<file path="src/rtl/rv64g_l1_refill_engine.sv">
// rv64g_l1_refill_engine: TileLink-C line refill sequencer (AcquireBlock, GrantData x8, GrantAck) with tag install
module rv64g_l1_refill_engine #(
    parameter int           TAG_W     = 53,
    parameter int           INDEX_W   = 5,
    parameter logic [3:0]   SOURCE_ID = 4'd0,
    parameter int           SINK_W    = 4
) (
    input  logic               clk_i,
    input  logic               rst_ni,
    input  logic               refill_req_i,
    input  logic [63:0]        refill_addr_i,
    input  logic               refill_perm_i,
    output logic               refill_done_o,
    output logic               refill_err_o,
    output logic               busy_o,
    output logic               a_valid_o,
    input  logic               a_ready_i,
    output logic [2:0]         a_opcode_o,
    output logic [2:0]         a_param_o,
    output logic [2:0]         a_size_o,
    output logic [3:0]         a_source_o,
    output logic [63:0]        a_address_o,
    input  logic               d_valid_i,
    output logic               d_ready_o,
    input  logic [2:0]         d_opcode_i,
    input  logic [1:0]         d_param_i,
    input  logic [SINK_W-1:0]  d_sink_i,
    input  logic               d_denied_i,
    input  logic [63:0]        d_data_i,
    output logic               e_valid_o,
    input  logic               e_ready_i,
    output logic [SINK_W-1:0]  e_sink_o,
    output logic               wr_en_o,
    output logic [INDEX_W-1:0] wr_index_o,
    output logic [2:0]         wr_beat_o,
    output logic [63:0]        wr_data_o,
    output logic               tag_wr_o,
    output logic [TAG_W-1:0]   tag_o,
    output logic [1:0]         state_o
);
    typedef enum logic [2:0] {IDLE, ACQ, BEATS, ACK, DONE} state_e;

    state_e             state_q, state_d;
    logic [63:0]        addr_q;
    logic               perm_q, denied_q;
    logic [2:0]         beat_q;
    logic [SINK_W-1:0]  sink_q;
    logic [1:0]         param_q;
    logic               grant_data, grant, last;

    // D-channel beat classification; only meaningful while in BEATS
    assign grant_data = state_q == BEATS && d_valid_i && d_opcode_i == 3'd5;
    assign grant      = state_q == BEATS && d_valid_i && d_opcode_i == 3'd4;
    assign last       = grant || (grant_data && beat_q == 3'd7);

    // State register
    always_ff @(posedge clk_i or negedge rst_ni) begin
        if (!rst_ni) state_q <= IDLE;
        else         state_q <= state_d;
    end

    // Request latch, beat counter and grant bookkeeping
    always_ff @(posedge clk_i or negedge rst_ni) begin
        if (!rst_ni) begin
            addr_q   <= '0;
            perm_q   <= 1'b0;
            beat_q   <= '0;
            denied_q <= 1'b0;
            sink_q   <= '0;
            param_q  <= '0;
        end else begin
            if (state_q == IDLE && refill_req_i) begin
                addr_q   <= refill_addr_i & ~64'h3f;
                perm_q   <= refill_perm_i;
                beat_q   <= '0;
                denied_q <= 1'b0;
            end
            if (grant_data) beat_q <= beat_q + 3'd1;
            if (grant_data || grant) denied_q <= denied_q | d_denied_i;
            if (last) begin
                sink_q  <= d_sink_i;
                param_q <= d_param_i;
            end
        end
    end

    // Next state and channel/array decodes; everything idles at zero
    always_comb begin
        state_d       = state_q;
        busy_o        = state_q != IDLE;
        refill_done_o = 1'b0;
        refill_err_o  = 1'b0;
        a_valid_o     = 1'b0;
        a_opcode_o    = '0;
        a_param_o     = '0;
        a_size_o      = '0;
        a_source_o    = '0;
        a_address_o   = '0;
        d_ready_o     = 1'b0;
        e_valid_o     = 1'b0;
        e_sink_o      = '0;
        wr_en_o       = 1'b0;
        wr_index_o    = '0;
        wr_beat_o     = '0;
        wr_data_o     = '0;
        tag_wr_o      = 1'b0;
        tag_o         = '0;
        state_o       = '0;
        case (state_q)
            IDLE: state_d = refill_req_i ? ACQ : IDLE;
            ACQ: begin
                a_valid_o   = 1'b1;
                a_opcode_o  = 3'd6;
                a_param_o   = {2'b0, perm_q};
                a_size_o    = 3'd6;
                a_source_o  = SOURCE_ID;
                a_address_o = addr_q;
                state_d     = a_ready_i ? BEATS : ACQ;
            end
            BEATS: begin
                d_ready_o  = 1'b1;
                wr_en_o    = grant_data;
                wr_beat_o  = grant_data ? beat_q : '0;
                wr_data_o  = grant_data ? d_data_i : '0;
                wr_index_o = grant_data ? addr_q[6+:INDEX_W] : '0;
                state_d    = last ? ACK : BEATS;
            end
            ACK: begin
                e_valid_o = 1'b1;
                e_sink_o  = sink_q;
                tag_wr_o  = e_ready_i && !denied_q;
                tag_o     = addr_q[63-:TAG_W];
                state_o   = param_q == 2'd0 ? 2'b10 : 2'b01;
                state_d   = e_ready_i ? DONE : ACK;
            end
            DONE: begin
                refill_done_o = 1'b1;
                refill_err_o  = denied_q;
                state_d       = IDLE;
            end
            default: state_d = IDLE;
        endcase
    end
endmodule

</file>
<file path="config.mk">
export PLATFORM = asap7
export DESIGN_NAME = rv64g_l1_refill_engine
export DESIGN_NICKNAME = d
export VERILOG_FILES = /design/src/rtl/rv64g_l1_refill_engine.sv
export SDC_FILE = /design/constraint.sdc
export NUM_CORES = 1
export LEC_CHECK = 0
export BUFFER_PORTS_ARGS = -buffer_cell BUFx2_ASAP7_75t_R
export CORE_MARGIN = 2.5
export CORE_UTILIZATION = 40
export CORNER = BC
export CTS_CLUSTER_SIZE = 25
export DETAILED_ROUTE_END_ITERATION = 12
export PLACE_DENSITY = 0.77
export REMOVE_ABC_BUFFERS = 1
export SLEW_MARGIN = 40
export SYNTH_ARGS = -nofsm -noshare
export SYNTH_HDL_FRONTEND = slang
export SYNTH_SLANG_ARGS = --single-unit
</file>
<file path="constraint.sdc">
# times in ps, capacitances in fF
create_clock -name clk_i -period 190 [get_ports clk_i]
set_input_delay 38 -clock clk_i [delete_from_list [all_inputs] [get_ports clk_i]]
set_output_delay 38 -clock clk_i [all_outputs]
set_load 10 [all_outputs]
</file>
======== Yosys cells after proc, flatten, opt, wreduce, memory -nomap -nowiden ========
Index checks and enable logic that the tools add are counted.
word-level totals
  flip-flop bits (word level) ............. 72
  bits of input ports ..................... 145
  output and inout bits ................... 216
  word-level logic and storage cells ...... 59
operators by class
  add/sub/neg operators ................... 1
  equal/unequal tests ..................... 7
  multiplexer cells ....................... 29
  bitwise gates (word level) .............. 1
  reduce and logical (&&, ||, !) cells .... 14
operators with widths
  cell                   number
  $mux W64               3
  $mux W53               1
  $mux W3                6
  $eq A3 B3 Y1 const B   4
  $mux W1                12
  $pmux W3 S4            1
  $mux W5                2
  $eq A3 B2 Y1 const B   2
  $logic_and A1 B1 Y1    6
  $mux W2                3
  $mux W4                1
  $reduce_bool A2 Y1     2
  $add A3 B1 Y3 const B  1
  $eq A3 B1 Y1 const B   1
  $logic_not A3 Y1       1
  $reduce_bool A3 Y1     1
  $logic_not A2 Y1       1
  $logic_or A1 B1 Y1     2
  $logic_not A1 Y1       1
  $or A1 B1 Y1           1

======== Depth between registers and ports, before layout ========
Gate-level depths: netlist of run 1.
  depth after elaboration ................. 7
  mapped depth ............................ 7
  gate-level depth less buffers ........... 5

======== Worst setup path before layout of run 1 ========
No wires, ideal clock.
  kind .................................... register to output
  start ................................... register state_q[2]
  end ..................................... output a_opcode_o[1]
  arrival ................................. 211.3 ps
  data required time ...................... 152.0 ps
  slack ................................... -59.3 ps
  cell stages (with the launch flop) ...... 7
  buffers on the path ..................... 3
  path through ............................ DFFASRHQNx1 > INVx1 > OR3x1 > BUFx2 > BUFx2 > INVx1 > BUFx2
between the ends
  longest elaborated chain between the ends .. 2
RTL lines
  element                 line  RTL
  from (decl)             43    state_e state_q, state_d;
  from (signal assigned)  59    else state_q <= state_d;
  $eq A3 B1 Y1            109   case (state_q)
  $mux W3                 109
  to (decl)               18    output logic [2:0] a_opcode_o,
No other way between the ends.

======== Worst setup path in the final report of run 1 ========
  start ................................... register state_q[1]
  end ..................................... output wr_data_o[9]
between the ends
  longest elaborated chain between the ends .. 5
RTL lines
  element                           line     RTL
  $eq A3 B2 Y1 (*)                  52, 109
  $logic_and A1 B1 Y1 (2 in a row)  52       assign grant_data = state_q == BEATS && d_valid_i && d_opcode_i == 3'd5;
  $mux W64                          124      wr_data_o = grant_data ? d_data_i : '0;
  $mux W64 (*)                      109
  to (decl)                         36       output logic [63:0] wr_data_o,
Mark *: on every way between the ends. The rest lies on a longest branch, timed or not.

==> results of run 1 <==
[sequential cells by signal, summed over array words and instances, names as in the netlist]
| register | cells |
|---|---|
| addr_q | 58 |
| beat_q | 3 |
| denied_q | 1 |
| param_q | 2 |
| perm_q | 1 |
| sink_q | 4 |
| state_q | 3 |
[area by class of cell]
cell class	instances	area [µm²]
clock inverters	7	0.8748
tie cells	86	3.762
clock buffers	9	0.9185
inverters	19	1.021
flip-flops and latches	72	27.29
repair buffers	456	53.35
well taps	94	2.741
multi-input cells	355	38.30
fillers	568	34.83
[through the flow]
stage                     utilization  hold slack [ps]  setup TNS, ps  cell area [µm²]  total power [mW]
after CTS                      0.6820          0.02372         -12864            111.2             4.725
after global placement         0.5914            47.73          -3440            96.45             3.850
after global routing           0.7864          -0.1767         -14028            128.3             5.532
after detailed placement       0.5914            48.19          -3650            96.45             3.868
final                          0.7864           0.8853         -12574            128.3             5.421
after floorplan                     -            21.10         -31138            64.52             3.235
[cells by family after synthesis]
kind of cell / synth area share
AO/OA/AOI/OAI: 0.1113
buffers and inverters: 0.1024
flip-flops: 0.4086
other: 0.001310
AND/OR/NAND/NOR: 0.3763
[worst max-delay path: cells and delay by family, from the launching register on]
kind / cells / cell delay, ps
flip-flops: 1 / 48
buffers and inverters: 4 / 65
AND/OR/NAND/NOR: 2 / 57
[cells in the mapped netlist]
| library cell | count | area [µm²] |
|---|---|---|
| NOR2x1_ASAP7_75t_R | 178 | 15.57 |
| DFFASRHQNx1_ASAP7_75t_R | 72 | 27.29 |
| AO21x1_ASAP7_75t_R | 64 | 5.599 |
| BUFx2_ASAP7_75t_R | 42 | 3.062 |
| AND3x2_ASAP7_75t_R | 40 | 4.082 |
| AND3x1_ASAP7_75t_R | 39 | 3.412 |
| BUFx6f_ASAP7_75t_R | 16 | 2.333 |
| INVx1_ASAP7_75t_R | 16 | 0.6998 |
| AND2x2_ASAP7_75t_R | 9 | 0.7873 |
| NAND2x1_ASAP7_75t_R | 5 | 0.4374 |
| OA21x2_ASAP7_75t_R | 4 | 0.4082 |
| AO21x2_ASAP7_75t_R | 3 | 0.3062 |
| OA211x2_ASAP7_75t_R | 3 | 0.3499 |
| OR3x1_ASAP7_75t_R | 3 | 0.2624 |
| AO31x2_ASAP7_75t_R | 2 | 0.4666 |
| BUFx3_ASAP7_75t_R | 2 | 0.1750 |
| INVx2_ASAP7_75t_R | 2 | 0.1166 |
| AND2x4_ASAP7_75t_R | 1 | 0.1458 |
| AND5x2_ASAP7_75t_R | 1 | 0.2916 |
| AO22x1_ASAP7_75t_R | 1 | 0.1312 |
| AOI211x1_ASAP7_75t_R | 1 | 0.1750 |
| BUFx12f_ASAP7_75t_R | 1 | 0.2624 |
| BUFx4f_ASAP7_75t_R | 1 | 0.1166 |
| INVx3_ASAP7_75t_R | 1 | 0.07290 |
| NAND2x2_ASAP7_75t_R | 1 | 0.1458 |
| TIEHIx1_ASAP7_75t_R | 1 | 0.04374 |
| TIELOx1_ASAP7_75t_R | 1 | 0.04374 |
[metal layers]
layer / track usage / vias up / wire length, µm
M4: 0.1253 / 156 / 767
M7: 0 / - / 0
M6: 0 / 0 / 0
M2: 0.1768 / 3741 / 941
M1: - / 2512 / -
M3: 0.1622 / 797 / 1410
M5: 0.04288 / 2 / 225
[power breakdown]
part           total [mW]  internal (mW)  switching, mW
clock               0.384          0.141          0.243
sequential           1.43          0.943          0.484
combinational        3.61           1.58           2.03
[worst min-delay path by stage]
stage | startpoint | endpoint | depth (start not counted)
finish | refill_addr_i[29] | addr_q[29] | 2
global route | refill_addr_i[29] | addr_q[29] | 2
CTS | refill_addr_i[59] | addr_q[59] | 2
detailed placement | sink_q[1] | sink_q[1] | 2
global placement | sink_q[0] | sink_q[0] | 2
floorplan | rst_ni | addr_q[10] | 0
[what timing repair did]
item	4_1_cts	5_1_grt
setup endpoints to repair	213	258
setup buffers	7	17
hold endpoints to repair	25	22
hold buffers	25	20
gates resized for setup	378	339
pin swaps	5	18
cloned	11	5
==> reports/metrics.cfg, run 1 <==
[place]
place.port_buffers=340
hpwlAfterDp_um=2211
finalWeightedCongestion=0.6090
preCtsSetupSlack_ps=-27.23
place_inst=1004

[floorplanning]
die_width_um=17.92
total_die_area_um2=321.2
start_util=0.4095
ioPinCount=361
core.rowCount=47
die-height_um=17.92
placeableCoreArea_um2=163.1

[critical_path]
crit_end_element=output port
r2r-end=sink_q[0]
peak_fanout_along_the_critical_path=8
start_kind=register
critical_path_class=register to output port
worst_setup_path_endpoint=wr_data_o[9]
r2r-start=state_q[1]
critPathMostFrequentCell=BUFx6f_ASAP7_75t_R
crit_start=state_q[1]
timing.reg2reg.setup_slack_ps=-11
timing.reg2reg.worst_path_depth=8
worstPathCellList=INVx2, AND5x2, BUFx6f, BUFx6f, AND3x1, BUFx6f
crit_path_max_incr_delay_ps=48
worst_ep_arrival_time_ps=224
timing.critical_path.required_ps=152
slowest_cell_on_the_critical_path=DFFASRHQNx1_ASAP7_75t_R

[cts]
clock_latency_ps=47
cts_tree=done
cts_sinks=72
max-clock-path-buffers=2
clkTransAtPathRegs_ps=21
numCtsBuffers=9
clock_tree.root_cell=BUFx4_ASAP7_75t_R
clock_tree.htree_level_count=3

[sta]
slew-limit-headroom=0.6491
rsz_0062_raised_after_global_routing=true
fmax_mhz=3818
final.min_clock_period_ps=261.9
finalClockSkew_ps=3.203
final.period_utilization=1.379
hold_violations=0
layout_setup_ws_ps=-71.94
timing_max_transition_violations_final=0
finalSetupViolations=248
worstMarginPinSlew_ps=112.3

[logic_synthesis]
yosys_warnings=1
ys_ff_latch=72
netlist-cell-type-count=27
synthesis.instances=510
synth.yosys.seq_area_share=0.4086
avgSynthCellArea_um2=0.1310
post_synthesis_cell_area_um2=66.79

[grt]
grt_first_pass_wirelength_um=3942
grt_use_total=0.1008
first_global_vias=6129
globalRoute.totalOverflow=0
largest_net_degree_at_the_start_of_global_routing=29

[detailed_routing]
routed-via-count=7208
drt_drc_violations_left=0
wirelength_um=3344
dr.first_iter.drc_count=200
drt_via_density=6.565
detail_route.first_pass.iterations=4
drtAntennaViolNets=0
wl_per_cell_um=3.046

[min_path]
holdCritPathClass=input port to register

[cells_and_area]
mostFrequentLayoutCells=BUFx2_ASAP7_75t_R, BUFx6f_ASAP7_75t_R, NOR2x1_ASAP7_75t_R
syn_to_final_growth_pct=92.03
drive_above_1_share=0.6175
layout.cells.most_common=BUFx2_ASAP7_75t_R
finish.net_count=1144
ant_diodes=0
final_cell_count_no_fill=1098

[job]
max_cap_violations=0

[outcome]
status=finished with violations
violations_in_the_final_reports=negative setup slack

[power_and_ir_drop]
powerDensity_nw_per_um2=42270
power.ir.vdd_worst_v=0.01377
power_leakage_nw=92.66

Power figures use the tool's default switching activity.
==> run 2: changes to the inputs <==
- ABC_CLOCK_PERIOD_IN_PS: default -> 190
- PLACE_DENSITY: 0.77 -> 0.79
==> run 2 against run 1 <==
  * The run still ends with negative setup slack unresolved
  * Largest cell class unchanged
  * Clock skew rose by 0.30 ps
  * Sequential share of layout area is 1.5 points lower
  * Final cell count fell by 0.73%
  * Clock-buffer cell count rose by 3
  * Combinational power grew 14%
  * Flip-flop and latch count is the same
  * Core utilization up 5.8 points
  * Via count up 2.9%
==> reports/metrics.cfg, run 2 (synthesis results as in run 1) <==
[place]
placedInstanceArea_um2=95.86  ; -0.60%
finalWeightedCongestion=0.5680  ; -6.7%
place.port_buffers=340  ; unchanged
hpwlAfterDp_um=2197  ; -0.66%

[sta]
hold_violations=0  ; unchanged
fmax_mhz=3771  ; -1.2%
rsz_0062_raised_after_global_routing=true
worstMarginPinSlew_ps=58.88  ; -53.41 ps
timing_max_transition_violations_final=0  ; unchanged
slew-limit-headroom=0.8160  ; +0.1669
finalClockSkew_ps=3.505  ; +0.3014 ps
layout_setup_ws_ps=-75.21  ; -3.268 ps
final.min_clock_period_ps=265.2  ; +3.268 ps
final.period_utilization=1.396  ; +0.01720
fin_worst_hold_slack_ps=1.495  ; +0.6098 ps
finalSetupViolations=260  ; +4.8%

[critical_path]
peak_fanout_along_the_critical_path=9  ; +1
start_kind=register
worst_ep_arrival_time_ps=227  ; +3 ps
timing.critical_path.required_ps=152  ; about the same
crit_end_element=output port
critical_path_class=register to output port

[grt]
first_global_vias=6398  ; +4.4%
globalRoute.totalOverflow=0  ; unchanged
grt_use_total=0.1111  ; +0.01039
grt_first_pass_wirelength_um=4322  ; +9.6%
largest_net_degree_at_the_start_of_global_routing=34  ; +17%

[cts]
clkTransAtPathRegs_ps=19  ; -2 ps
max-clock-path-buffers=2  ; unchanged
clock_tree.htree_level_count=3  ; unchanged
clock_tree.root_cell=BUFx4_ASAP7_75t_R
cts_tree=done
cts_sinks=72  ; unchanged
numCtsBuffers=9  ; unchanged
clock_latency_ps=48  ; about the same

[min_path]
holdCritPathClass=input port to register

[cells_and_area]
finish.net_count=1136  ; -0.70%
post-route-cell-area_um2=137.7  ; +7.3%
largest_register_ffs=58  ; unchanged
syn_to_final_growth_pct=106.1
layout.cells.most_common=BUFx6f_ASAP7_75t_R
largest_registers=addr_q (58), sink_q (4)
ant_diodes=0  ; unchanged
register_with_the_most_flip_flops=addr_q
mostFrequentLayoutCells=BUFx6f_ASAP7_75t_R, BUFx2_ASAP7_75t_R, NOR2x2_ASAP7_75t_R
drive_above_1_share=0.7068  ; +0.08930

[detailed_routing]
drtAntennaViolNets=0  ; unchanged
detail_route.first_pass.iterations=4  ; unchanged
drt_drc_violations_left=0  ; unchanged
wl_per_cell_um=3.350  ; +10%
drt_via_density=6.807  ; +3.7%
dr.first_iter.drc_count=200  ; unchanged
wirelength_um=3652  ; +9.2%
routed-via-count=7420  ; +2.9%

[floorplanning]
die-height_um=17.92  ; unchanged
die_width_um=17.92  ; unchanged
start_util=0.4095  ; unchanged
ioPinCount=361  ; unchanged
total_die_area_um2=321.2  ; unchanged
core.rowCount=47  ; unchanged
placeableCoreArea_um2=163.1  ; unchanged

[outcome]
status=finished with violations
violations_in_the_final_reports=negative setup slack

[power_and_ir_drop]
powerDensity_nw_per_um2=44830  ; +6.0%
power.ir.vdd_worst_v=0.01199  ; -13%
power_leakage_nw=103.5  ; +12%

[job]
max_cap_violations=0  ; unchanged

-- run 2: cell types whose count changed in the layout (fill, tap and decap cells not counted), moves of 3 or more --
cell / change
NOR2x1_ASAP7_75t_R: -92
NOR2x2_ASAP7_75t_R: +92
BUFx3_ASAP7_75t_R: -37
BUFx6f_ASAP7_75t_R: +26
BUFx12f_ASAP7_75t_R: +16
BUFx2_ASAP7_75t_R: -10
BUFx4f_ASAP7_75t_R: -7
BUFx12_ASAP7_75t_R: +3
INVx3_ASAP7_75t_R: -3
-- run 2: power by group --
| group | switching, mW | total [mW] | internal (mW) |
|---|---|---|---|
| sequential | 0.629 | 1.57 | 0.944 |
| clock | 0.234 | 0.468 | 0.234 |
| combinational | 2.24 | 4.13 | 1.89 |
-- run 2: area by class of cell --
| class | count | area, µm² |
|---|---|---|
| Timing Repair Buffer | 445 | 56.66 |
| Multi-Input combinational cell | 357 | 43.84 |
| Sequential cell | 72 | 27.29 |
| Fill cell | 493 | 25.41 |
| Tie cell | 86 | 3.762 |
| Tap cell | 94 | 2.741 |
| Clock buffer | 12 | 1.618 |
| Inverter | 19 | 1.094 |
| Clock inverter | 4 | 0.5832 |
| Timing Repair inverter | 1 | 0.08748 |
-- run 2: metal layers --
metal  wire, µm  global-route usage  vias up
M7            0                   0        -
M6            0                   0        0
M5          186             0.04488        0
M4          808              0.1247      158
M3         1624              0.1922      889
M2         1033              0.1934     3875
M1            -                   -     2498
-- run 2: final timing paths --
check / start / end / slack (ps) / depth (start not counted)
setup / recovery: state_q[1] / tag_o[26] / -75 / 6
max in group asynchronous: rst_ni / sink_q[1] / 135 / 3
min in group asynchronous: rst_ni / addr_q[38] / 2 / 2
hold / removal: refill_addr_i[11] / addr_q[11] / 1 / 2
hold reg to reg: sink_q[0] / sink_q[0] / 48 / 2
setup reg to reg: state_q[0] / addr_q[59] / -34 / 10
-- run 2: metrics by stage --
step	util	power [mW]	setup WS, ps	setup TNS (ps)	instances
floorplan	-	3.235	-344.8	-31138	532
global placement	0.5878	3.841	-27.42	-4035	1000
detailed placement	0.5878	3.860	-28.16	-4162	1000
CTS	0.7458	5.374	-71.08	-12294	1047
global route	0.8442	6.277	-80.32	-15881	1090
finish	0.8442	6.171	-75.21	-14519	1090
-- run 2: timing repair --
action / in CTS / in global routing
hold endpoints to repair: 21 / 23
cloned: 10 / 14
hold buffers: 12 / 23
setup buffers: 10 / 9
pin swaps: 6 / 14
resized for setup: 673 / 241
endpoints found under the setup margin: 223 / 260
-- run 2: critical path, cell delays in order, from the launching register on --
cell	delay [ps]
DFFASRHQNx1_ASAP7_75t_R	48
BUFx3_ASAP7_75t_R	18
OR3x2_ASAP7_75t_R	29
BUFx12f_ASAP7_75t_R	19
BUFx12f_ASAP7_75t_R	23
NOR2x2_ASAP7_75t_R	9
BUFx6f_ASAP7_75t_R	18
==> run 3: changes to the inputs <==
- SETUP_SLACK_MARGIN: default -> 30.0
==> run 3 against run 2 <==
  * The run still ends with negative setup slack unresolved
  * Routed wire length decreased by 3.4%
  * Clock power down 1%
  * Core utilization shrank 2.0 points
  * Cell area down 2.4%
  * Clock-buffer cell count stayed put
  * Final cell count is essentially flat
  * First-iteration DRC count fell by 20%
  * Critical path type unchanged
  * Critical endpoint is now tag_o[43]
  * Largest cell class unchanged
  * Largest power group unchanged
==> reports/metrics.cfg, run 3 (synthesis results as in run 1) <==
[critical_path]
crit_start=state_q[0]
worst_setup_path_endpoint=tag_o[43]
timing.reg2reg.worst_path_depth=9  ; -1
r2r-start=state_q[0]
critical_path_class=register to output port
critPathMostFrequentCell=BUFx12f_ASAP7_75t_R
crit_end_element=output port
peak_fanout_along_the_critical_path=9  ; unchanged
slowest_cell_on_the_critical_path=DFFASRHQNx1_ASAP7_75t_R
start_kind=register
worstPathCellList=BUFx3, OR3x2, BUFx12f, BUFx12f, NOR2x2, BUFx6f
r2r-end=addr_q[47]
timing.reg2reg.setup_slack_ps=-21  ; +12 ps
timing.critical_path.required_ps=152  ; about the same
crit_path_max_incr_delay_ps=46  ; -2 ps
worst_ep_arrival_time_ps=231  ; +3 ps

[cells_and_area]
final_cell_count_no_fill=1089  ; -0.092%
syn_to_final_growth_pct=101.2
ant_diodes=0  ; unchanged
drive_above_1_share=0.6533  ; -0.05356
finish.net_count=1135  ; -0.088%
final-seq-area_um2=27.29  ; unchanged
utilization=0.8238  ; -0.02038
filler_cell_count=479  ; -2.8%
largest_registers=addr_q (58), sink_q (4)
mostFrequentLayoutCells=BUFx6f_ASAP7_75t_R, BUFx2_ASAP7_75t_R, NOR2x2_ASAP7_75t_R
largest_register_ffs=58  ; unchanged
register_with_the_most_flip_flops=addr_q
layout.cells.most_common=BUFx6f_ASAP7_75t_R
area_occupied_by_multi_input_gates_um2=40.97  ; -6.6%

[sta]
final.min_clock_period_ps=268.6  ; +3.443 ps
final_tns_setup_ps=-14270  ; +249.0 ps
hold_violations=0  ; unchanged
slew-limit-headroom=0.8259  ; +0.009918
rsz_0062_raised_after_global_routing=true
finalSetupViolations=263  ; +1.2%
timing_max_transition_violations_final=0  ; unchanged
layout_setup_ws_ps=-78.65  ; -3.443 ps
final.period_utilization=1.414  ; +0.01812
fmax_mhz=3722  ; -1.3%
finalClockSkew_ps=3.313  ; -0.1916 ps
worstMarginPinSlew_ps=55.71  ; -3.174 ps

[cts]
clkTransAtPathRegs_ps=19  ; about the same
cts_tree=done
cts_sinks=72  ; unchanged
clock_tree.root_cell=BUFx4_ASAP7_75t_R
numCtsBuffers=9  ; unchanged
clock_tree.htree_level_count=3  ; unchanged
clock_latency_ps=48  ; about the same
max-clock-path-buffers=2  ; unchanged

[grt]
grt_first_pass_wirelength_um=4415  ; +2.2%
groute.layer.m4.usage=0.1224  ; -0.002312
first_global_vias=6433  ; +0.55%
groute.layer.m2.usage=0.2025  ; +0.009060
globalRoute.totalOverflow=0  ; unchanged
largest_net_degree_at_the_start_of_global_routing=34  ; unchanged
grt_busiest_layer=M2
grt_use_total=0.1139  ; +0.002769
global_route.usage.m3=0.1970  ; +0.004806

[floorplanning]
core.rowCount=47  ; unchanged
total_die_area_um2=321.2  ; unchanged
start_util=0.4095  ; unchanged
placeableCoreArea_um2=163.1  ; unchanged
die_width_um=17.92  ; unchanged
ioPinCount=361  ; unchanged
die-height_um=17.92  ; unchanged

[outcome]
violations_in_the_final_reports=negative setup slack
status=finished with violations

[min_path]
holdCritPathClass=input port to register
worst_hold_startpoint=refill_addr_i[39]

[detailed_routing]
wirelength_um=3527  ; -3.4%
drt_via_density=6.882  ; +1.1%
drtAntennaViolNets=0  ; unchanged
wl_per_cell_um=3.239  ; -3.3%
dr.first_iter.drc_count=160  ; -20%
detail_route.first_pass.iterations=4  ; unchanged
drt_drc_violations_left=0  ; unchanged
routed-via-count=7494  ; +1.0%

[job]
max_cap_violations=0  ; unchanged

[place]
hpwlAfterDp_um=2197  ; unchanged
finalWeightedCongestion=0.5680  ; unchanged
place_inst=1000  ; unchanged
place.port_buffers=340  ; unchanged

[power_and_ir_drop]
powerDensity_nw_per_um2=43620  ; -2.7%
power.ir.vdd_worst_v=0.01187  ; -0.98%
power_leakage_nw=100.4  ; -3.0%

## run 3: cell count changes in the layout (fill, tap and decap cells not counted), moves of 2 or more
cell	delta
NAND2x1_ASAP7_75t_R	-2
AND3x2_ASAP7_75t_R	-3
BUFx12f_ASAP7_75t_R	-4
NAND2x2_ASAP7_75t_R	+2
NOR2x1_ASAP7_75t_R	+56
NOR2x2_ASAP7_75t_R	-56
BUFx6f_ASAP7_75t_R	+5
BUFx3_ASAP7_75t_R	-4
BUFx4f_ASAP7_75t_R	+2
AND3x4_ASAP7_75t_R	+3
## run 3: final cells by class
cell class / instances / area share
tie cells: 86 / 0.02800
repair buffers: 444 / 0.4182
repair inverters: 1 / 0.0006511
clock inverters: 4 / 0.004341
clock buffers: 12 / 0.01205
flip-flops and latches: 72 / 0.2031
well taps: 94 / 0.02040
multi-input cells: 357 / 0.3049
inverters: 19 / 0.008247
## run 3: worst min-delay path by stage
| stage | to | slack (ps) | cells after the start |
|---|---|---|---|
| floorplan | addr_q[10] | 21 | 0 |
| global placement | addr_q[38] | 42 | 1 |
| detailed placement | addr_q[50] | 42 | 1 |
| CTS | addr_q[18] | 0.01 | 2 |
| global route | addr_q[39] | -0.3 | 2 |
| finish | addr_q[39] | 2 | 2 |
## run 3: power by group
group | switching [mW] | internal, mW | leakage (nW)
Sequential | 0.543 | 0.944 | 8.20
Clock | 0.228 | 0.234 | 1.66
Combinational | 2.16 | 1.75 | 90.6
Total | 2.93 | 2.93 | 100
## run 3: what timing repair did
item / 4_1_cts / 5_1_grt
setup buffers: 11 / 5
cloned: 13 / 8
hold buffers: 12 / 24
pin swaps: 5 / 19
gates resized for setup: 731 / 125
hold endpoints to repair: 21 / 24
setup endpoints to repair: 272 / 271
## run 3: metrics by stage
step / setup WS (ps) / hold slack (ps) / instance area [µm²] / power, mW
after floorplan: -344.8 / 21.10 / 64.52 / 3.235
after global placement: -27.42 / 42.41 / 95.86 / 3.841
after detailed placement: -28.16 / 42.39 / 95.86 / 3.860
after CTS: -71.08 / 0.01060 / 124.2 / 5.437
after global routing: -82.15 / -0.3056 / 134.4 / 5.966
final: -78.65 / 2.313 / 134.4 / 5.861
## run 3: worst max-delay path, delay by kind of cell, from the launching register on
kind	cells	cell delay, ps
buffers and inverters	4	78
flip-flops	1	46
AND/OR/NAND/NOR	2	39
## run 3: routing by layer
| metal | part of all wire | wire length [µm] |
|---|---|---|
| M7 | 0 | 0 |
| M6 | 0 | 0 |
| M5 | 0.054 | 190 |
| M4 | 0.23 | 796 |
| M3 | 0.44 | 1542 |
| M2 | 0.28 | 996 |
